Note: the PDK is modified. The flow below ran on ASAP7 with modified .lib files, in which the cells' delays, pin capacitances and power were randomly rescaled. The results are therefore not those of the original ASAP7. The other PDK files (.lef, .gds, wire RC) are unchanged.

===== src/rtl/cube0414_pkg.sv =====
// Shared types and protocol constants for the cube0414 LED controller.
// Byte type, receiver FSM encoding and host command codes.
package cube0414_pkg;

  localparam logic [7:0] CUBE0414_ADDR_WR = 8'hcc;
  localparam logic [7:0] CUBE0414_DATA_WR = 8'hda;

  typedef logic [7:0] byte_t;

  typedef enum logic {
    ST_IDLE  = 1'b0,
    ST_SHIFT = 1'b1
  } rx_state_t;

endpackage


===== src/rtl/edge2en.sv =====
// Rising-edge to one-cycle enable converter for a synchronous level.
// Ports: clk_in, rst_n_in, sig_in -> en_out (high on 0->1 cycle).
module edge2en (
  input  logic clk_in,
  input  logic rst_n_in,
  input  logic sig_in,
  output logic en_out
);

  logic r_prev;

  always_ff @(posedge clk_in or negedge rst_n_in) begin
    if (!rst_n_in) r_prev <= 1'b0;
    else           r_prev <= sig_in;
  end

  assign en_out = sig_in & ~r_prev;

endmodule


===== src/rtl/sync_ff.sv =====
// Single-bit multi-flop synchronizer with a selectable reset value.
// Ports: clk_in, rst_n_in, d_in (async) -> q_out (synced).
module sync_ff #(
  parameter int   DEPTH   = 2,
  parameter logic RST_VAL = 1'b0
) (
  input  logic clk_in,
  input  logic rst_n_in,
  input  logic d_in,
  output logic q_out
);

  logic [DEPTH-1:0] r_sync;

  always_ff @(posedge clk_in or negedge rst_n_in) begin
    if (!rst_n_in) r_sync <= {DEPTH{RST_VAL}};
    else           r_sync <= {r_sync[DEPTH-2:0], d_in};
  end

  assign q_out = r_sync[DEPTH-1];

endmodule


===== src/rtl/spi_byte_rx.sv =====
// SPI mode-0 byte receiver with D/C sideband for the LED controller.
// Ports: async SPI pads + dc_in in; synced CS, byte strobe/data/dc out.
module spi_byte_rx
  import cube0414_pkg::*;
#(
  parameter int SYNC_STAGES = 2,
  parameter bit MSB_FIRST   = 1'b1
) (
  input  logic  clk_in,
  input  logic  rst_n_in,
  input  logic  spi_sclk_in,
  input  logic  spi_mosi_in,
  input  logic  spi_cs_n_in,
  input  logic  dc_in,
  output logic  spi_cs_n_out,
  output logic  byte_rdy_out,
  output byte_t byte_data_out,
  output logic  dc_out
);

  logic w_sclk_s;
  logic w_mosi_s;
  logic w_cs_n_s;
  logic w_dc_s;
  logic w_sclk_r;

  sync_ff #(.DEPTH(SYNC_STAGES), .RST_VAL(1'b0)) u_sync_sclk (
    .clk_in(clk_in), .rst_n_in(rst_n_in),
    .d_in(spi_sclk_in), .q_out(w_sclk_s)
  );

  sync_ff #(.DEPTH(SYNC_STAGES), .RST_VAL(1'b0)) u_sync_mosi (
    .clk_in(clk_in), .rst_n_in(rst_n_in),
    .d_in(spi_mosi_in), .q_out(w_mosi_s)
  );

  sync_ff #(.DEPTH(SYNC_STAGES), .RST_VAL(1'b1)) u_sync_cs (
    .clk_in(clk_in), .rst_n_in(rst_n_in),
    .d_in(spi_cs_n_in), .q_out(w_cs_n_s)
  );

  sync_ff #(.DEPTH(SYNC_STAGES), .RST_VAL(1'b0)) u_sync_dc (
    .clk_in(clk_in), .rst_n_in(rst_n_in),
    .d_in(dc_in), .q_out(w_dc_s)
  );

  edge2en u_sclk_edge (
    .clk_in(clk_in), .rst_n_in(rst_n_in),
    .sig_in(w_sclk_s), .en_out(w_sclk_r)
  );

  rx_state_t  r_state;
  rx_state_t  w_state_nxt;
  byte_t      r_shift;
  byte_t      w_shift_nxt;
  byte_t      r_data;
  logic [2:0] r_cnt;
  logic       r_rdy;
  logic       r_dc;
  logic       w_shift_en;
  logic       w_done;
  logic       w_clr;

  always_ff @(posedge clk_in or negedge rst_n_in) begin
    if (!rst_n_in) r_state <= ST_IDLE;
    else           r_state <= w_state_nxt;
  end

  always_comb begin
    w_state_nxt = r_state;
    unique case (r_state)
      ST_IDLE:  if (!w_cs_n_s) w_state_nxt = ST_SHIFT;
      ST_SHIFT: if (w_cs_n_s)  w_state_nxt = ST_IDLE;
      default:  w_state_nxt = ST_IDLE;
    endcase
  end

  // The state still reads SHIFT on the cycle CS is first seen high,
  // so a final edge landing with the CS rise still completes its byte.
  always_comb begin
    w_shift_en = (r_state == ST_SHIFT) && w_sclk_r;
    w_done     = w_shift_en && (r_cnt == 3'd7);
    w_clr      = (r_state == ST_IDLE) || (w_cs_n_s && !w_sclk_r);
    if (MSB_FIRST) w_shift_nxt = {r_shift[6:0], w_mosi_s};
    else           w_shift_nxt = {w_mosi_s, r_shift[7:1]};
  end

  always_ff @(posedge clk_in or negedge rst_n_in) begin
    if (!rst_n_in) begin
      r_shift <= '0;
      r_cnt   <= '0;
    end else if (w_shift_en) begin
      r_shift <= w_shift_nxt;
      r_cnt   <= r_cnt + 3'd1;
    end else if (w_clr) begin
      r_cnt   <= '0;
    end
  end

  always_ff @(posedge clk_in or negedge rst_n_in) begin
    if (!rst_n_in) begin
      r_rdy  <= 1'b0;
      r_data <= '0;
      r_dc   <= 1'b0;
    end else begin
      r_rdy <= w_done;
      if (w_done) begin
        r_data <= w_shift_nxt;
        r_dc   <= w_dc_s;
      end
    end
  end

  assign spi_cs_n_out  = w_cs_n_s;
  assign byte_rdy_out  = r_rdy;
  assign byte_data_out = r_data;
  assign dc_out        = r_dc;

endmodule


===== config.mk =====
export PLATFORM = asap7
export DESIGN_NAME = spi_byte_rx
export DESIGN_NICKNAME = d
export VERILOG_FILES = /design/src/rtl/cube0414_pkg.sv /design/src/rtl/edge2en.sv /design/src/rtl/sync_ff.sv /design/src/rtl/spi_byte_rx.sv
export SDC_FILE = /design/constraint.sdc
export NUM_CORES = 1
export LEC_CHECK = 0
export BUFFER_PORTS_ARGS = -buffer_cell BUFx2_ASAP7_75t_R
export CAP_MARGIN = 25
export CORE_MARGIN = 2.5
export CORE_UTILIZATION = 61
export CORNER = WC
export CTS_CLUSTER_SIZE = 8
export DETAILED_ROUTE_END_ITERATION = 16
export GPL_ROUTABILITY_DRIVEN = 0
export PLACE_DENSITY_LB_ADDON = 0.15
export SYNTH_ARGS = -nofsm -noshare
export SYNTH_HDL_FRONTEND = slang
export SYNTH_SLANG_ARGS = --single-unit
export TNS_END_PERCENT = 10
export WC_NLDM_LIB_FILES = /design/modified/asap7sc7p5t_AO_RVT_SS_nldm_211120.lib /design/modified/asap7sc7p5t_INVBUF_RVT_SS_nldm_220122.lib /design/modified/asap7sc7p5t_OA_RVT_SS_nldm_211120.lib /design/modified/asap7sc7p5t_SIMPLE_RVT_SS_nldm_211120.lib /design/modified/asap7sc7p5t_SEQ_RVT_SS_nldm_220123.lib

===== constraint.sdc =====
# times in ps, capacitances in fF
create_clock -name clk_in -period 430 [get_ports clk_in]
set_input_delay 43 -clock clk_in [delete_from_list [all_inputs] [get_ports clk_in]]
set_output_delay 43 -clock clk_in [all_outputs]
set_load 1 [all_outputs]

===== asap7_excerpts/config.mk =====
# Some lines of asap7/config.mk
# A value set with ?= is a default, which the design's own settings replace.
export DONT_USE_CELLS          = *x1p*_ASAP7* *xp*_ASAP7*
export DONT_USE_CELLS          += SDF* ICG*
export MIN_ROUTING_LAYER       ?= M2
export MIN_CLK_ROUTING_LAYER   ?= M4
export MAX_ROUTING_LAYER       ?= M7

===== asap7_excerpts/tech.lef =====
# Some lines of asap7/lef/asap7_tech_1x_201209.lef
LAYER M2
  TYPE ROUTING ;
  DIRECTION HORIZONTAL ;
  WIDTH 0.018 ;
  PITCH 0.045 0.036 ;
END M2
LAYER M3
  TYPE ROUTING ;
  DIRECTION VERTICAL ;
  PITCH 0.036 ;
  WIDTH 0.018 ;
END M3
LAYER M4
  TYPE ROUTING ;
  DIRECTION HORIZONTAL ;
  PITCH 0.048 ;
  WIDTH 0.024 ;
END M4
LAYER M5
  TYPE ROUTING ;
  DIRECTION VERTICAL ;
  PITCH 0.048 ;
  WIDTH 0.024 ;
END M5
LAYER M6
  TYPE ROUTING ;
  DIRECTION HORIZONTAL ;
  PITCH 0.064 ;
  WIDTH 0.032 ;
END M6
LAYER M7
  TYPE ROUTING ;
  DIRECTION VERTICAL ;
  PITCH 0.064 ;
  WIDTH 0.032 ;
  TYPE ROUTING ;
  DIRECTION VERTICAL ;
END M7
# Some lines of asap7/lef/asap7sc7p5t_28_R_1x_220121a.lef
SITE asap7sc7p5t
  CLASS CORE ;
  SIZE 0.054 BY 0.270 ;
END asap7sc7p5t

===== asap7_excerpts/setRC.tcl =====
# Some lines of asap7/setRC.tcl
# kohm/um and fF/um, for estimates until the routed wires are extracted.
set_layer_rc -layer M2 -resistance 4.62311E-02 -capacitance 1.84542E-01
set_layer_rc -layer M3 -resistance 3.63251E-02 -capacitance 1.53955E-01
set_layer_rc -layer M4 -resistance 2.03083E-02 -capacitance 1.89434E-01
set_layer_rc -layer M5 -resistance 1.93005E-02 -capacitance 1.71593E-01
set_layer_rc -layer M6 -resistance 1.18619E-02 -capacitance 1.76146E-01
set_layer_rc -layer M7 -resistance 1.25311E-02 -capacitance 1.47030E-01
set_wire_rc -signal -resistance 3.23151E-02 -capacitance 1.73323E-01
set_wire_rc -clock -resistance 5.13971E-02 -capacitance 1.44549E-01

===== asap7_excerpts/modified/cells.lib =====
/* Modified .lib (not the original ASAP7 values) */
/* Excerpt of the modified library that the flow read. Cells: for some kinds of gate, the type with
   the most total area after synthesis (run 1). It also covers part of the worst setup path after
   layout (run 1). Delay tables are given for some arcs of that path, cut to the rows and columns
   near its slews and loads. Further tables are examples, with their first few index points only.
   Units and nominal conditions, the same in each file, are given once. Everything else is left out.
   */
/* /design/modified/asap7sc7p5t_AO_RVT_SS_nldm_211120.lib (modified) */
library (asap7sc7p5t_AO_RVT_SS_nldm_211120) {
  delay_model : table_lookup;
  capacitive_load_unit (1,ff);
  leakage_power_unit : "1pW";
  time_unit : "1ps";
  voltage_unit : "1V";
  input_threshold_pct_fall : 50;
  input_threshold_pct_rise : 50;
  nom_voltage : 0.63;
  output_threshold_pct_fall : 50;
  output_threshold_pct_rise : 50;
  slew_lower_threshold_pct_fall : 10;
  slew_lower_threshold_pct_rise : 10;
  slew_upper_threshold_pct_fall : 90;
  slew_upper_threshold_pct_rise : 90;
  lu_table_template (delay_template_7x7_x1) {
    variable_1 : input_net_transition;
    variable_2 : total_output_net_capacitance;
  }
  cell (AOI21x1_ASAP7_75t_R) {
    area : 0.11664;
    leakage_power () {
      value : 1917.3;
    }
    pin (Y) {
      direction : output;
      function : "(!A1 * !B) + (!A2 * !B)";
      timing () {
        related_pin : "A1";
        timing_sense : negative_unate;
        timing_type : combinational;
        cell_rise (delay_template_7x7_x1) {
          index_1 ("5, 10, 20");
          index_2 ("0.36, 0.72");
          values ( \
            "8.79248, 10.587", \
            "9.66038, 11.4679", \
            "11.3029, 13.1987" \
          );
        }
      }
    }
    pin (A1) {
      direction : input;
      capacitance : 1.00886;
    }
    pin (A2) {
      direction : input;
      capacitance : 0.867645;
    }
    pin (B) {
      direction : input;
      capacitance : 1.04502;
    }
  }
}
/* /design/modified/asap7sc7p5t_INVBUF_RVT_SS_nldm_220122.lib (modified) */
library (asap7sc7p5t_INVBUF_RVT_SS_nldm_211120) {
  lu_table_template (delay_template_7x7_x1) {
    variable_1 : input_net_transition;
    variable_2 : total_output_net_capacitance;
  }
  power_lut_template (power_template_7x7_x1) {
    variable_1 : input_transition_time;
    variable_2 : total_output_net_capacitance;
  }
  cell (BUFx2_ASAP7_75t_R) {
    area : 0.0729;
    leakage_power () {
      value : 2281.94;
    }
    pin (Y) {
      direction : output;
      function : "A";
      timing () {
        related_pin : "A";
        timing_sense : positive_unate;
        timing_type : combinational;
        cell_rise (delay_template_7x7_x1) {
          index_1 ("5, 10");
          index_2 ("1.44, 2.88");
          values ( \
            "28.3122, 34.4576", \
            "30.5129, 36.6857" \
          );
        }
      }
    }
    pin (A) {
      direction : input;
      capacitance : 0.531825;
    }
  }
  cell (INVx1_ASAP7_75t_R) {
    area : 0.04374;
    leakage_power () {
      value : 1428.46;
    }
    pin (Y) {
      direction : output;
      function : "!A";
      timing () {
        related_pin : "A";
        timing_sense : negative_unate;
        timing_type : combinational;
        cell_rise (delay_template_7x7_x1) {
          index_1 ("80, 160");
          index_2 ("5.76, 11.52, 23.04");
          values ( \
            "48.6716, 74.0529, 124.513", \
            "66.3924, 95.113, 145.751" \
          );
        }
      }
      internal_power () {
        related_pin : "A";
        rise_power (power_template_7x7_x1) {
          index_1 ("5, 10");
          index_2 ("0.72, 1.44");
          values ( \
            "0.101631, 0.1032", \
            "0.0987259, 0.100962" \
          );
        }
      }
    }
    pin (A) {
      direction : input;
      capacitance : 0.787122;
    }
  }
}
/* /design/modified/asap7sc7p5t_OA_RVT_SS_nldm_211120.lib (modified) */
library (asap7sc7p5t_OA_RVT_SS_nldm_211120) {
  lu_table_template (delay_template_7x7_x1) {
    variable_1 : input_net_transition;
    variable_2 : total_output_net_capacitance;
  }
  power_lut_template (power_template_7x7_x1) {
    variable_1 : input_transition_time;
    variable_2 : total_output_net_capacitance;
  }
  cell (OA21x2_ASAP7_75t_R) {
    area : 0.10206;
    leakage_power () {
      value : 2595.51;
    }
    pin (Y) {
      direction : output;
      function : "(A1 * B) + (A2 * B)";
      timing () {
        related_pin : "A2";
        timing_sense : positive_unate;
        timing_type : combinational;
        cell_rise (delay_template_7x7_x1) {
          index_1 ("40, 80, 160");
          index_2 ("1.44, 2.88");
          values ( \
            "44.8187, 51.1118", \
            "55.5616, 61.9673", \
            "70.4404, 76.9383" \
          );
        }
      }
      internal_power () {
        related_pin : "B";
        when : "(!A1 * A2)";
        rise_power (power_template_7x7_x1) {
          index_1 ("5, 10, 20");
          index_2 ("1.44, 2.88, 5.76");
          values ( \
            "0.156926, 0.163819, 0.170242", \
            "0.15473, 0.161381, 0.167914", \
            "0.151022, 0.157044, 0.163568" \
          );
        }
      }
    }
    pin (A1) {
      direction : input;
      capacitance : 0.482225;
    }
    pin (A2) {
      direction : input;
      capacitance : 0.510349;
    }
    pin (B) {
      direction : input;
      capacitance : 0.499712;
    }
  }
}
/* /design/modified/asap7sc7p5t_SIMPLE_RVT_SS_nldm_211120.lib (modified) */
library (asap7sc7p5t_SIMPLE_RVT_SS_nldm_211120) {
  lu_table_template (delay_template_7x7_x1) {
    variable_1 : input_net_transition;
    variable_2 : total_output_net_capacitance;
  }
  cell (AND4x1_ASAP7_75t_R) {
    area : 0.10206;
    leakage_power () {
      value : 2656.13;
    }
    pin (Y) {
      direction : output;
      function : "(A * B * C * D)";
    }
    pin (A) {
      direction : input;
      capacitance : 0.691326;
    }
    pin (B) {
      direction : input;
      capacitance : 0.638676;
    }
    pin (C) {
      direction : input;
      capacitance : 0.634136;
    }
    pin (D) {
      direction : input;
      capacitance : 0.658101;
    }
  }
  cell (AND5x2_ASAP7_75t_R) {
    area : 0.2916;
    pin (Y) {
      direction : output;
      function : "(A * B * C * D * E)";
      timing () {
        related_pin : "B";
        timing_sense : positive_unate;
        timing_type : combinational;
        cell_rise (delay_template_7x7_x1) {
          index_1 ("40, 80, 160");
          index_2 ("5.76, 11.52");
          values ( \
            "62.6946, 79.8634", \
            "70.0703, 87.3019", \
            "80.6509, 98.2571" \
          );
        }
      }
    }
    pin (A) {
      direction : input;
      capacitance : 1.16352;
    }
    pin (B) {
      direction : input;
      capacitance : 1.10638;
    }
    pin (C) {
      direction : input;
      capacitance : 1.14039;
    }
    pin (D) {
      direction : input;
      capacitance : 1.10248;
    }
    pin (E) {
      direction : input;
      capacitance : 1.08509;
    }
  }
  cell (NOR2x1_ASAP7_75t_R) {
    area : 0.08748;
    leakage_power () {
      value : 1731.24;
    }
    pin (Y) {
      direction : output;
      function : "(!A * !B)";
      timing () {
        related_pin : "A";
        timing_sense : negative_unate;
        timing_type : combinational;
        cell_rise (delay_template_7x7_x1) {
          index_1 ("5, 10, 20");
          index_2 ("0.72, 1.44");
          values ( \
            "17.152, 22.8716", \
            "19.1595, 24.9215", \
            "22.6347, 28.4398" \
          );
        }
      }
    }
    pin (A) {
      direction : input;
      capacitance : 0.968411;
    }
    pin (B) {
      direction : input;
      capacitance : 0.984324;
    }
  }
  cell (OR5x1_ASAP7_75t_R) {
    area : 0.11664;
    leakage_power () {
      value : 890.418;
    }
    pin (Y) {
      direction : output;
      function : "(A) + (B) + (C) + (D) + (E)";
      timing () {
        related_pin : "A";
        timing_sense : positive_unate;
        timing_type : combinational;
        cell_rise (delay_template_7x7_x1) {
          index_1 ("5, 10");
          index_2 ("0.72, 1.44, 2.88");
          values ( \
            "22.5566, 27.3941, 36.431", \
            "24.264, 29.106, 38.1543" \
          );
        }
      }
    }
    pin (A) {
      direction : input;
      capacitance : 0.50238;
    }
    pin (B) {
      direction : input;
      capacitance : 0.452129;
    }
    pin (C) {
      direction : input;
      capacitance : 0.450522;
    }
    pin (D) {
      direction : input;
      capacitance : 0.451853;
    }
    pin (E) {
      direction : input;
      capacitance : 0.490537;
    }
  }
  cell (TIEHIx1_ASAP7_75t_R) {
    area : 0.04374;
    leakage_power () {
      value : 1.83949;
    }
    pin (H) {
      direction : output;
      function : "1";
    }
  }
  cell (XOR2x2_ASAP7_75t_R) {
    area : 0.16038;
    leakage_power () {
      value : 4180.24;
    }
    pin (Y) {
      direction : output;
      function : "(A * !B) + (!A * B)";
      timing () {
        related_pin : "A";
        timing_sense : positive_unate;
        timing_type : combinational;
        when : "!B";
        cell_rise (delay_template_7x7_x1) {
          index_1 ("5, 10, 20");
          index_2 ("1.44, 2.88");
          values ( \
            "29.8049, 35.3138", \
            "31.1191, 36.6163", \
            "33.383, 38.88" \
          );
        }
      }
    }
    pin (A) {
      direction : input;
      capacitance : 0.974343;
    }
    pin (B) {
      direction : input;
      capacitance : 1.03633;
    }
  }
}
/* /design/modified/asap7sc7p5t_SEQ_RVT_SS_nldm_220123.lib (modified) */
library (asap7sc7p5t_SEQ_RVT_SS_nldm_220123) {
  lu_table_template (delay_template_7x7) {
    variable_1 : input_net_transition;
    variable_2 : total_output_net_capacitance;
  }
  power_lut_template (passive_power_template_7x1) {
    variable_1 : input_transition_time;
  }
  cell (DFFASRHQNx1_ASAP7_75t_R) {
    area : 0.37908;
    leakage_power () {
      value : 4004.39;
    }
    pin (QN) {
      direction : output;
      function : "IQN";
      timing () {
        related_pin : "CLK";
        timing_sense : non_unate;
        timing_type : rising_edge;
        cell_fall (delay_template_7x7) {
          index_1 ("40, 80");
          index_2 ("5.76, 11.52, 23.04");
          values ( \
            "123.19, 152.636, 204.96", \
            "133.157, 162.607, 214.884" \
          );
        }
      }
    }
    pin (CLK) {
      direction : input;
      capacitance : 0.590216;
      internal_power () {
        when : "(!D * !RESETN * !SETN * !QN)";
        rise_power (passive_power_template_7x1) {
          index_1 ("5, 10");
          values ( \
            "0.2059, 0.204375" \
          );
        }
      }
    }
    pin (D) {
      direction : input;
      capacitance : 0.717823;
    }
    pin (RESETN) {
      direction : input;
      capacitance : 0.957474;
    }
    pin (SETN) {
      direction : input;
      capacitance : 1.39592;
    }
    ff (IQN,IQNN) {
      clear : "!SETN";
      clocked_on : "CLK";
      next_state : "!D";
      preset : "!RESETN";
    }
  }
}

Results with the modified .lib:
======== Yosys cells after proc, flatten, opt, wreduce, memory -nomap -nowiden ========
Cells that the tools add are included.
cells by class
  add/sub/neg operators ................... 1
  multipliers ............................. 0
  divide/modulo/power cells ............... 0
  order comparisons ....................... 0
  equal/unequal tests ..................... 1
  shifts and indexed selects .............. 0
  muxes and demuxes ....................... 3
  bitwise logic cells ..................... 3
  reduce and logical (&&, ||, !) cells .... 6
operators by type and width
  cell                   count
  $mux W3                2
  $add A3 B1 Y3 const B  1
  $eq A3 B3 Y1 const B   1
  $logic_and A1 B1 Y1    3
  $not A1 Y1             2
  $reduce_bool A2 Y1     1
  $and A1 B1 Y1          1
  $logic_not A1 Y1       1
  $logic_or A1 B1 Y1     1
  $mux W1                1
storage, ports and cells
  register bits after elaboration ......... 30
  bits in latches ......................... 0
  memory bits (writable) .................. 0
  ROM bits ................................ 0
  input port bits ......................... 6
  output and inout port bits .............. 11
  logic and storage cells ................. 25
  memories ................................ 0

======== Depth between registers and ports, before layout ========
Gate-level depths: netlist (run 1).
  depth in word-level cells ............... 7
  mapped depth ............................ 4

======== Modules after synthesis ========
Synthesis (run 1) repeated with hierarchy kept, for this count alone.
unflattened totals
  cell total of the unflattened synthesis .. 110
  area, all modules ....................... 18.123 um^2
by module, submodules not included
  module       instances  cells an instance  area an instance (um^2)  seq. area each (um^2)
  spi_byte_rx  1          87                 13.880                   7.961
  sync_ff      4          5                  0.919                    0.758
  edge2en      1          3                  0.569                    0.379

======== Worst setup path before layout (run 1) ========
OpenSTA, ideal clock, no wires.
  path kind ............................... flip-flop to flip-flop
  start point ............................. reg r_cnt[0]
  end point ............................... reg r_data[0], in the netlist byte_data_out[0]
  library setup time ...................... 11.3 ps
  arrival time ............................ 296.2 ps
  path slack .............................. 122.5 ps
  stages on the path, launching flop included .. 5
  cell sequence ........................... DFFASRHQNx1 OR3x1 BUFx6f OR5x1 OA21x2
between the ends
  cells in the longest elaborated chain, start to end .. 2
ends and longest elaborated chain
  what                      RTL line            source
  start: declaration        spi_byte_rx.sv:57   logic [2:0] r_cnt;
  start signal: assignment  spi_byte_rx.sv:94   r_cnt <= r_cnt + 3'd1;
  $eq A3 B3 Y1              spi_byte_rx.sv:82   w_done = w_shift_en && (r_cnt == 3'd7);
  $logic_and A1 B1 Y1       spi_byte_rx.sv:82
  end signal: assignment    spi_byte_rx.sv:108  r_data <= w_shift_nxt;
  end: declaration          spi_byte_rx.sv:56   byte_t r_data;
Every way passes these cells.
A chain may end at the register's enable or synchronous reset.

======== Worst setup path after layout (run 1) ========
  start point ............................. reg r_state
  end point ............................... reg r_data[5], in the netlist byte_data_out[5]
between the ends
  cells in the longest elaborated chain, start to end .. 2
ends and longest elaborated chain
  what                      RTL line           source
  start: declaration        spi_byte_rx.sv:52  rx_state_t r_state;
  start signal: assignment  spi_byte_rx.sv:66  else r_state <= w_state_nxt;
  $logic_and A1 B1 Y1       spi_byte_rx.sv:81  w_shift_en = (r_state == ST_SHIFT) && w_sclk_r;
  $logic_and A1 B1 Y1       spi_byte_rx.sv:82
  via w_done                spi_byte_rx.sv:61  logic w_done;
The timed path passes the listed nets, and every way through them passes these cells.

======== Use of the excerpt's cells after synthesis (run 1) ========
instances and area
  cell                          count  area (um^2)
  DFFASRHQNx1                   30     11.372
  INVx1                         30     1.312
  OA21x2                        11     1.123
  OR5x1                         9      1.050
  AOI21x1                       7      0.816
  AND4x1                        7      0.714
  BUFx2                         7      0.510
  AND5x2                        1      0.292
  XOR2x2                        1      0.160
  NOR2x1                        1      0.087
  TIEHIx1                       1      0.044
  types not in the excerpt (7)  11     1.196
  all cells                     116    18.677

======== Worst setup path after layout (run 1), arc by arc ========
Loads are pin plus wire capacitance. Wire resistance can move a delay away from a plain table lookup.
start of the path
  path kind ............................... flip-flop to flip-flop
  clock arrival at the launching flip-flop .. 92.0 ps
arcs
  cell         arc        edges         input wire delay (ps)  input transition (ps)  load capacitance (fF)  arc delay (ps)
  DFFASRHQNx1  CLK to QN  rise to fall  0.0                    60.0                   6.13                   129.9
  INVx1        A to Y     fall to rise  0.5                    83.2                   9.11                   63.8
  AND5x2       B to Y     rise to rise  0.8                    100.8                  6.10                   73.6
  OA21x2       A2 to Y    rise to rise  0.8                    50.0                   0.78                   44.6
end of the path
  arrival time ............................ 406.0 ps
  required time ........................... 495.6 ps
  path slack .............................. 89.5 ps

Results with the modified .lib:
==> impl_metrics.env, run 1 <==
export IMPL_vias=1211
export IMPL_cp_arrival_ps=406
export IMPL_die_area_um2=111
export IMPL_syn_area_um2=18.7
export IMPL_slew_headroom_pct=40.5
export IMPL_syn_inst=116
export IMPL_design_core_area_um2=28.0
export IMPL_wl_per_cell_um=1.43
export IMPL_fin_total_pwr_uw=115
export IMPL_start_util_pct=66.8
export IMPL_comb_power_share_pct=12.4
export IMPL_io_buffers=16
export IMPL_synth_ff_latch_count=30
export IMPL_drtPass1Iterations=4
export IMPL_die_h_um=10.5
export IMPL_worst_setup_path_type="reg2reg"
export IMPL_wl_m4_um=28
export IMPL_routed_wl_um=301
export IMPL_antenna_left=0
export IMPL_endpoint_kind="register"
export IMPL_maxSlewViolCount=0
export IMPL_placed_cell_area_um2=21.8
export IMPL_clkTransAtPathRegs_ps=60
export IMPL_clock_sinks=30
export IMPL_p_sw_share_pct=34.3
export IMPL_ctsResizeCount=0
export IMPL_area_growth_pct=24.2
export IMPL_die_w_um=10.5
export IMPL_hold_start="dc_in"
export IMPL_finalNetCount=178
export IMPL_hold_class="in2reg"
export IMPL_hold_viol_final=0
export IMPL_final_core_util_pct=82.9
export IMPL_clockBufferDepth=2
export IMPL_clock_latency_ps=92
export IMPL_p_switching_uw=39.5
export IMPL_critPathLaunchType="register"
export IMPL_cts_root_buffer="BUFx2"
export IMPL_final_cell_mix="BUFx2 (32), INVx1 (30), DFFASRHQNx1 (30), TIEHIx1 (30), OA21x2 (11)"
export IMPL_power_share_clock_pct=38.9
export IMPL_post_cts_setup_buffers=0
export IMPL_dp_hpwl_um=232
export IMPL_wl_m2_um=109
export IMPL_fin_tns_setup_ps=0
export IMPL_yosysUniqueCellTypes=18
export IMPL_startpoint="r_state"
export IMPL_wl_m3_um=157
export IMPL_hold_slack_ps=10.2
export IMPL_ys_seq_area_share_pct=60.9
export IMPL_max_freq_mhz=2940
export IMPL_power_leakage_nw=258
export IMPL_place_ws_ps=105
export IMPL_period_share_pct=79.2
export IMPL_cts_made_buffers=5
export IMPL_layout_drive_gt1_share_pct=31.2
export IMPL_setup_ws_ps=89.5
export IMPL_grt_overflow=0
export IMPL_cts_tree="built"
export IMPL_diodes=0
export IMPL_worst_pin_slew_ps=191
export IMPL_rows=19
export IMPL_fill_cells=133
export IMPL_ctsHoldBuffers=9
export IMPL_final_area_um2=23.2
export IMPL_placed_cells_incl_taps=194
export IMPL_grt_pass1_wl_um=512
export IMPL_worst_ep_required_time_ps=496
export IMPL_status="complete, no violations"
export IMPL_min_period_ps=340
export IMPL_avgSynthCellArea_um2=0.161
export IMPL_p_per_area_nw_per_um2=4970
export IMPL_htreeDepth=2
export IMPL_stdcell_count=211
export IMPL_avgViaCountPerCell=5.74
export IMPL_setup_violations_final=0
export IMPL_post_route_drc_count=0
export IMPL_power_internal_uw=75.5
export IMPL_skew_ps=9.80
export IMPL_r2r_start="r_state"
export IMPL_grt_total_usage_pct=3.58
export IMPL_drt_iter0_drc=13
export IMPL_io_pins=17
export IMPL_grt_max_degree=20
export IMPL_vdd_ir_drop_max_uv=3530
export IMPL_seq_power_share_pct=48.7
export IMPL_grt_pass1_vias=1122
export IMPL_yosysWarnings=1
export IMPL_final_common_cell="BUFx2"
export IMPL_max_cap_violations=0
export IMPL_crit_fanout=12
export IMPL_rsz0062_at_grt="false"
==> cells by family after synthesis <==
kind of cell,count (synthesis),share of synthesized area [%]
AND/OR/NAND/NOR,23,14.1
AO/OA/AOI/OAI,23,13.3
buffers and inverters,38,10.5
other,1,0.234
XOR/XNOR,1,0.859
flip-flops,30,60.9
==> power by group through the flow <==
stage	sequential [mW]	clock [mW]	combinational (mW)
floorplan	0.0570	0	0.0104
global placement	0.0576	0	0.0129
detailed placement	0.0578	0	0.0131
CTS	0.0563	0.0454	0.0141
global route	0.0567	0.0478	0.0151
finish	0.0562	0.0448	0.0143
==> path summary, 6_finish.rpt <==
kind | to | slack (ps) | depth (start not counted)
max | byte_data_out[5] | 90 | 3
min | u_sync_dc.r_sync[0] | 10 | 3
max reg2reg | byte_data_out[5] | 90 | 3
min reg2reg | u_sync_mosi.r_sync[1] | 59 | 1
max in group asynchronous | r_shift[0] | 266 | 3
min in group asynchronous | byte_data_out[5] | 11 | 2
==> registers in the layout, summed over array words and instances, names as in the netlist <==
signal / cells
byte_data_out: 8
r_shift: 7
r_cnt: 3
u_sync_cs.r_sync: 2
u_sync_dc.r_sync: 2
u_sync_mosi.r_sync: 2
u_sync_sclk.r_sync: 2
byte_rdy_out: 1
dc_out: 1
r_state: 1
u_sclk_edge.r_prev: 1
==> synth_stat cells <==
| cell type | n | area [um2] |
|---|---|---|
| OAI21x1 | 1 | 0.117 |
| BUFx2 | 7 | 0.510 |
| BUFx6f | 1 | 0.146 |
| OA211x2 | 3 | 0.350 |
| OR5x1 | 9 | 1.05 |
| OA21x2 | 11 | 1.12 |
| AND4x2 | 2 | 0.233 |
| NOR2x1 | 1 | 0.0875 |
| DFFASRHQNx1 | 30 | 11.4 |
| INVx1 | 30 | 1.31 |
| AO21x1 | 1 | 0.0875 |
| TIEHIx1 | 1 | 0.0437 |
| AND4x1 | 7 | 0.714 |
| OR3x1 | 2 | 0.175 |
| AND3x1 | 1 | 0.0875 |
| AOI21x1 | 7 | 0.816 |
| AND5x2 | 1 | 0.292 |
| XOR2x2 | 1 | 0.160 |
==> routing by layer <==
metal / track usage [%] / share of wire (%)
M2: 7.12 / 36
M3: 7.24 / 52
M4: 2.29 / 9.3
M5: 0.771 / 1.7
M6: 0 / 0
M7: 0 / 0
==> area by class of cell <==
type	count	area [um2]	area share [%]
clock buffer	7	0.685	2.95
timing repair buffer	28	2.06	8.86
tap	38	1.11	4.78
sequential	30	11.4	49.0
tie	30	1.31	5.66
clock inverter	1	0.0583	0.251
inverter	30	1.31	5.66
multi-input combinational	47	5.29	22.8
==> critical path, cell delays in order, from the launching register on <==
cell	delay, ps
DFFASRHQNx1	130
INVx1	64
AND5x2	74
OA21x2	45
Note: power is estimated with default switching activity, not from simulation.
==> run 2: changes to the inputs <==
- ABC_AREA: not set -> 1
- CORE_UTILIZATION: 61 -> 57
- clock period: 430 -> 320 ps (I/O delays scaled with it)
Results with the modified .lib:
==> run 2 against run 1 <==
  * Global-route usage increased by 0.19 points
  * Sequential share of layout area shrank 0.79 points
  * Critical path depth down 1
  * Non-clock buffer count rose by 5
  * Routed wire length increased by 5.3%
  * First-iteration DRC count increased to 2.9 times the previous value
  * Via count decreased by 4.9%
  * Synthesized cell count is 8.6% lower
==> impl_metrics.env, run 2 <==
export IMPL_final_common_cell="BUFx2"
export IMPL_diodes=0
export IMPL_cp_num_cells=2
export IMPL_grt_pass1_wl_um=538
export IMPL_cts_root_buffer="BUFx2"
export IMPL_startpoint="u_sync_cs.r_sync[1]"
export IMPL_r2r_end="r_shift[0]"
export IMPL_hold_class="in2async"
export IMPL_design_core_area_um2=30.6
export IMPL_max_cap_violations=0
export IMPL_grt_max_degree=14
export IMPL_antenna_left=0
export IMPL_path_delay_family="flip-flops"
export IMPL_drt_iter0_drc=38
export IMPL_rsz0062_at_grt="false"
export IMPL_grt_pass1_vias=1131
export IMPL_layout_drive_gt1_share_pct=28.3
export IMPL_dp_hpwl_um=246
export IMPL_cts_made_buffers=5
export IMPL_io_buffers=16
export IMPL_grt_overflow=0
export IMPL_cp_arrival_ps=262
export IMPL_rows=20
export IMPL_syn_inst=106
export IMPL_ys_async_sr_fraction_pct=100
export IMPL_avgViaCountPerCell=5.41
export IMPL_worst_setup_path_type="reg2out"
export IMPL_avgSynthCellArea_um2=0.176
export IMPL_die_w_um=10.7
export IMPL_routed_wl_um=317
export IMPL_io_pins=17
export IMPL_path_cells="INVx1 > BUFx2"
export IMPL_setup_violations_final=0
export IMPL_synth_top_cell_area_share_pct=60.8
export IMPL_rrSetupSlack_ps=36
export IMPL_grt_total_usage_pct=3.77
export IMPL_crit_fanout=3
export IMPL_area_growth_pct=26.1
export IMPL_die_area_um2=115
export IMPL_post_synth_top_count_cell="DFFASRHQNx1"
export IMPL_clock_sinks=30
export IMPL_ys_seq_area_share_pct=60.8
export IMPL_drtPass1Iterations=3
export IMPL_fin_tns_setup_ps=0
export IMPL_r2r_start="u_sync_sclk.r_sync[1]"
export IMPL_seq_area_um2=11.4
export IMPL_skew_ps=10.6
export IMPL_yosysUniqueCellTypes=19
export IMPL_clkTransAtPathRegs_ps=68
export IMPL_crit_path_top_delay_cell="DFFASRHQNx1"
export IMPL_hold_viol_final=0
export IMPL_die_h_um=10.7
export IMPL_p_per_area_nw_per_um2=7170
export IMPL_critPathLaunchType="register"
export IMPL_worst_ep_required_time_ps=288
export IMPL_start_util_pct=61.0
export IMPL_slew_headroom_pct=66.7
export IMPL_max_freq_mhz=3400
export IMPL_maxSlewViolCount=0
export IMPL_ctsResizeCount=0
export IMPL_syn_area_um2=18.7
export IMPL_status="complete, no violations"
export IMPL_clockBufferDepth=2
export IMPL_vdd_ir_drop_max_uv=5400
export IMPL_final_cell_mix="BUFx2 (38), DFFASRHQNx1 (30), TIEHIx1 (30)"
export IMPL_synthTopCellsByCount="DFFASRHQNx1 (30), AOI21x1 (23), INVx1 (23), AO21x1 (7), OAI21x1 (7)"
export IMPL_placed_cell_area_um2=21.8
export IMPL_synth_ff_latch_count=30
export IMPL_min_period_ps=294
export IMPL_ys_flop_type="DFFASRHQNx1"
export IMPL_finalNetCount=178
export IMPL_synth_area_leaders="DFFASRHQNx1 (61%), AOI21x1 (14%), INVx1 (5.4%), OAI21x1 (4.4%), AO21x1 (3.3%)"
export IMPL_ff2ff_path_depth=4
export IMPL_multiInputGateArea_um2=5.47
export IMPL_vias=1152
export IMPL_endpoint_kind="primary output"
export IMPL_clock_latency_ps=96
export IMPL_critPathMaxStageDelay_ps=107
export IMPL_final_area_um2=23.6
export IMPL_power_leakage_nw=257
export IMPL_cts_tree="built"
export IMPL_worst_pin_slew_ps=106
export IMPL_fin_total_pwr_uw=169
export IMPL_period_share_pct=91.9
export IMPL_post_route_drc_count=0
export IMPL_crit_buf_inv=2
export IMPL_setup_worst_path_end="spi_cs_n_out"
export IMPL_wl_per_cell_um=1.49
export IMPL_yosysWarnings=1
export IMPL_largest_reg_flops=8
export IMPL_htreeDepth=2
export IMPL_fill_cells=163
export IMPL_yosys_area_top_type="DFFASRHQNx1"
==> run 2: timing repair <==
action,4_1_cts,5_1_grt
setup buffers,0,0
hold endpoints to repair,14,0
hold buffers,14,0
setup endpoints to repair,0,0
==> run 2: cells by family after synthesis <==
logic type / share of synthesized area [%]
AO/OA/AOI/OAI: 23.7
flip-flops: 60.8
buffers and inverters: 9.67
AND/OR/NAND/NOR: 4.68
XOR/XNOR: 0.858
other: 0.234
==> run 2: area by class of cell <==
| cell class | count | area share, % |
|---|---|---|
| Clock buffer | 6 | 2.41 |
| Clock inverter | 2 | 0.618 |
| Inverter | 25 | 4.82 |
| Multi-Input combinational cell | 47 | 23.2 |
| Sequential cell | 30 | 48.2 |
| Tap cell | 40 | 4.95 |
| Tie cell | 30 | 5.57 |
| Timing Repair Buffer | 33 | 10.2 |
==> run 2: worst register-to-register path, stage delays in order, from the launching register on <==
cell and delay (ps):
DFFASRHQNx1 92, INVx1 28, AND3x4 57, INVx1 43, OAI21x1 32
==> run 2: report_power, final <==
part	leakage [nW]	internal, mW	total (mW)	switching [mW]
sequential	63.2	0.0682	0.0771	0.00891
combinational	179	0.0121	0.0311	0.0189
clock	15.1	0.0229	0.0609	0.0379
total	257	0.103	0.169	0.0657
==> run 2: routing by layer <==
layer	wire [um]	up-vias	track usage, %
M2	97	638	6.74
M3	170	60	7.63
M4	34	20	2.53
M6	0	0	0
M5	15	0	1.62
M1	-	434	-
M7	0	-	0
==> run 2: stage by stage <==
stage	setup slack [ps]	utilization [%]	instances	hold slack (ps)
after floorplan	39.8	-	135	-6.56
final	25.8	77.0	213	5.90
after global placement	54.5	71.3	191	45.3
after detailed placement	49.5	71.3	191	45.4
after global routing	12.0	77.0	213	3.14
after CTS	22.8	77.0	213	4.96
==> run 2: worst min path at each step <==
stage | startpoint | end | slack (ps) | cells past startpoint
3_3_place_gp | spi_cs_n_in | u_sync_cs.r_sync[0] | 45 | 1
3_5_place_dp | spi_mosi_in | u_sync_mosi.r_sync[0] | 45 | 1
2_1_floorplan | rst_n_in | u_sync_cs.r_sync[0] | -7 | 0
5_1_grt | rst_n_in | r_shift[2] | 3 | 3
6_report | rst_n_in | byte_data_out[1] | 6 | 3
4_1_cts | rst_n_in | r_shift[2] | 5 | 3
==> run 3: changes to the inputs <==
- CORE_MARGIN: 2.5 -> not set
- CTS_CLUSTER_SIZE: 8 -> 14
Results with the modified .lib:
==> run 3 against run 2 <==
  * Global-route usage rose by 2.7 points
  * Clock-buffer cell count did not move
  * Maximum frequency rose by 1.3%
  * Combinational power barely moved
  * Final area rose by 1.5%
  * Highest routed layer unchanged
==> impl_metrics.env, run 3 (synthesis results as in run 2) <==
export IMPL_rsz0062_at_grt="false"
export IMPL_wl_m4_um=24
export IMPL_htreeDepth=2
export IMPL_max_freq_mhz=3440
export IMPL_wl_m2_um=88
export IMPL_period_share_pct=90.7
export IMPL_layout_drive_gt1_share_pct=28.7
export IMPL_place_ws_ps=51.5
export IMPL_wl_per_cell_um=1.28
export IMPL_max_cap_violations=0
export IMPL_final_cell_mix="BUFx2 (38), DFFASRHQNx1 (30), TIEHIx1 (30)"
export IMPL_min_period_ps=290
export IMPL_clkTransAtPathRegs_ps=66
export IMPL_worst_ep_required_time_ps=288
export IMPL_crit_fanout=3
export IMPL_hold_viol_final=0
export IMPL_die_w_um=7.73
export IMPL_clock_latency_ps=94
export IMPL_io_buffers=16
export IMPL_io_pins=17
export IMPL_die_h_um=7.73
export IMPL_final_common_cell="BUFx2"
export IMPL_clockBufferDepth=2
export IMPL_post_route_drc_count=0
export IMPL_hold_class="in2async"
export IMPL_wl_m3_um=149
export IMPL_cts_tree="built"
export IMPL_vdd_ir_drop_max_uv=6920
export IMPL_antenna_left=0
export IMPL_cts_made_buffers=5
export IMPL_fill_cells=157
export IMPL_largest_reg_flops=8
export IMPL_finalNetCount=179
export IMPL_routed_wl_um=273
export IMPL_grt_pass1_vias=1108
export IMPL_fin_tns_setup_ps=0
export IMPL_post_cts_setup_buffers=0
export IMPL_start_util_pct=61.0
export IMPL_cp_arrival_ps=258
export IMPL_skew_ps=11.2
export IMPL_grt_overflow=0
export IMPL_critPathLaunchType="register"
export IMPL_worst_setup_path_type="reg2out"
export IMPL_rows=20
export IMPL_grt_total_usage_pct=6.49
export IMPL_power_leakage_nw=266
export IMPL_maxSlewViolCount=0
export IMPL_die_area_um2=59.7
export IMPL_clock_sinks=30
export IMPL_dp_hpwl_um=205
export IMPL_drt_iter0_drc=21
export IMPL_avgViaCountPerCell=5.36
export IMPL_area_growth_pct=28.0
export IMPL_endpoint_kind="primary output"
export IMPL_slew_headroom_pct=62.2
export IMPL_worst_pin_slew_ps=121
export IMPL_diodes=0
export IMPL_grt_pass1_wl_um=493
export IMPL_drtPass1Iterations=2
export IMPL_p_per_area_nw_per_um2=7520
export IMPL_design_core_area_um2=30.6
export IMPL_setup_violations_final=0
export IMPL_grt_max_degree=17
export IMPL_setup_ws_ps=29.6
export IMPL_status="complete, no violations"
export IMPL_vias=1146
export IMPL_cts_root_buffer="BUFx2"
-- run 3: final cells by class --
cell class	count	area [um2]	share of cell area [%]
clock buffer	6	0.802	3.35
tap	40	1.17	4.88
sequential	30	11.4	47.5
timing repair buffer	34	2.55	10.7
clock inverter	2	0.117	0.488
multi-input combinational	47	5.47	22.9
inverter	25	1.14	4.75
tie	30	1.31	5.48
-- run 3: stage by stage --
stage	util, %	area (um2)	hold slack [ps]	instances	power (mW)
2_1_floorplan	-	20.0	-6.56	135	0.102
3_3_place_gp	71.3	21.8	45.1	190	0.107
3_5_place_dp	71.3	21.8	45.4	190	0.108
4_1_cts	78.1	23.9	8.40	214	0.181
5_1_grt	78.1	23.9	8.20	214	0.186
6_report	78.1	23.9	10.6	214	0.180
-- run 3: report_power, final --
part	total (mW)	leakage, nW	internal, mW	switching [mW]
Combinational	0.0313	183	0.0123	0.0188
Clock	0.0717	20.5	0.0351	0.0366
Sequential	0.0770	63.2	0.0682	0.00874
Total	0.180	266	0.116	0.0641
-- run 3: worst max-delay path, cell delays in order, from the launching register on --
cell and delay [ps]:
DFFASRHQNx1 107, INVx1 21, BUFx2 36
-- run 3: path summary, 6_finish.rpt --
check | slack [ps] | cells after the start | from | endpoint
setup / recovery | 30 | 2 | u_sync_cs.r_sync[1] | spi_cs_n_out
hold / removal | 11 | 4 | rst_n_in | u_sync_cs.r_sync[1]
setup reg to reg | 38 | 3 | r_cnt[0] | byte_rdy_out
hold reg to reg | 50 | 1 | u_sync_dc.r_sync[0] | u_sync_dc.r_sync[1]
max in group asynchronous | 184 | 5 | rst_n_in | byte_data_out[6]
min in group clk_in | 27 | 4 | spi_sclk_in | u_sync_sclk.r_sync[0]
-- run 3: timing repair --
action	in CTS	in global routing
gates resized for setup	0	0
hold endpoints to repair	18	0
hold buffers	16	0
-- run 3: routing by layer --
metal  GRT usage [%]  share of wire (%)  vias to the layer above
M5              2.36                3.7                        0
M7                 0                  0                        -
M4              2.66                8.8                       14
M2              13.7                 32                      641
M3              13.3                 55                       55
M1                 -                  -                      436
M6                 0                  0                        0
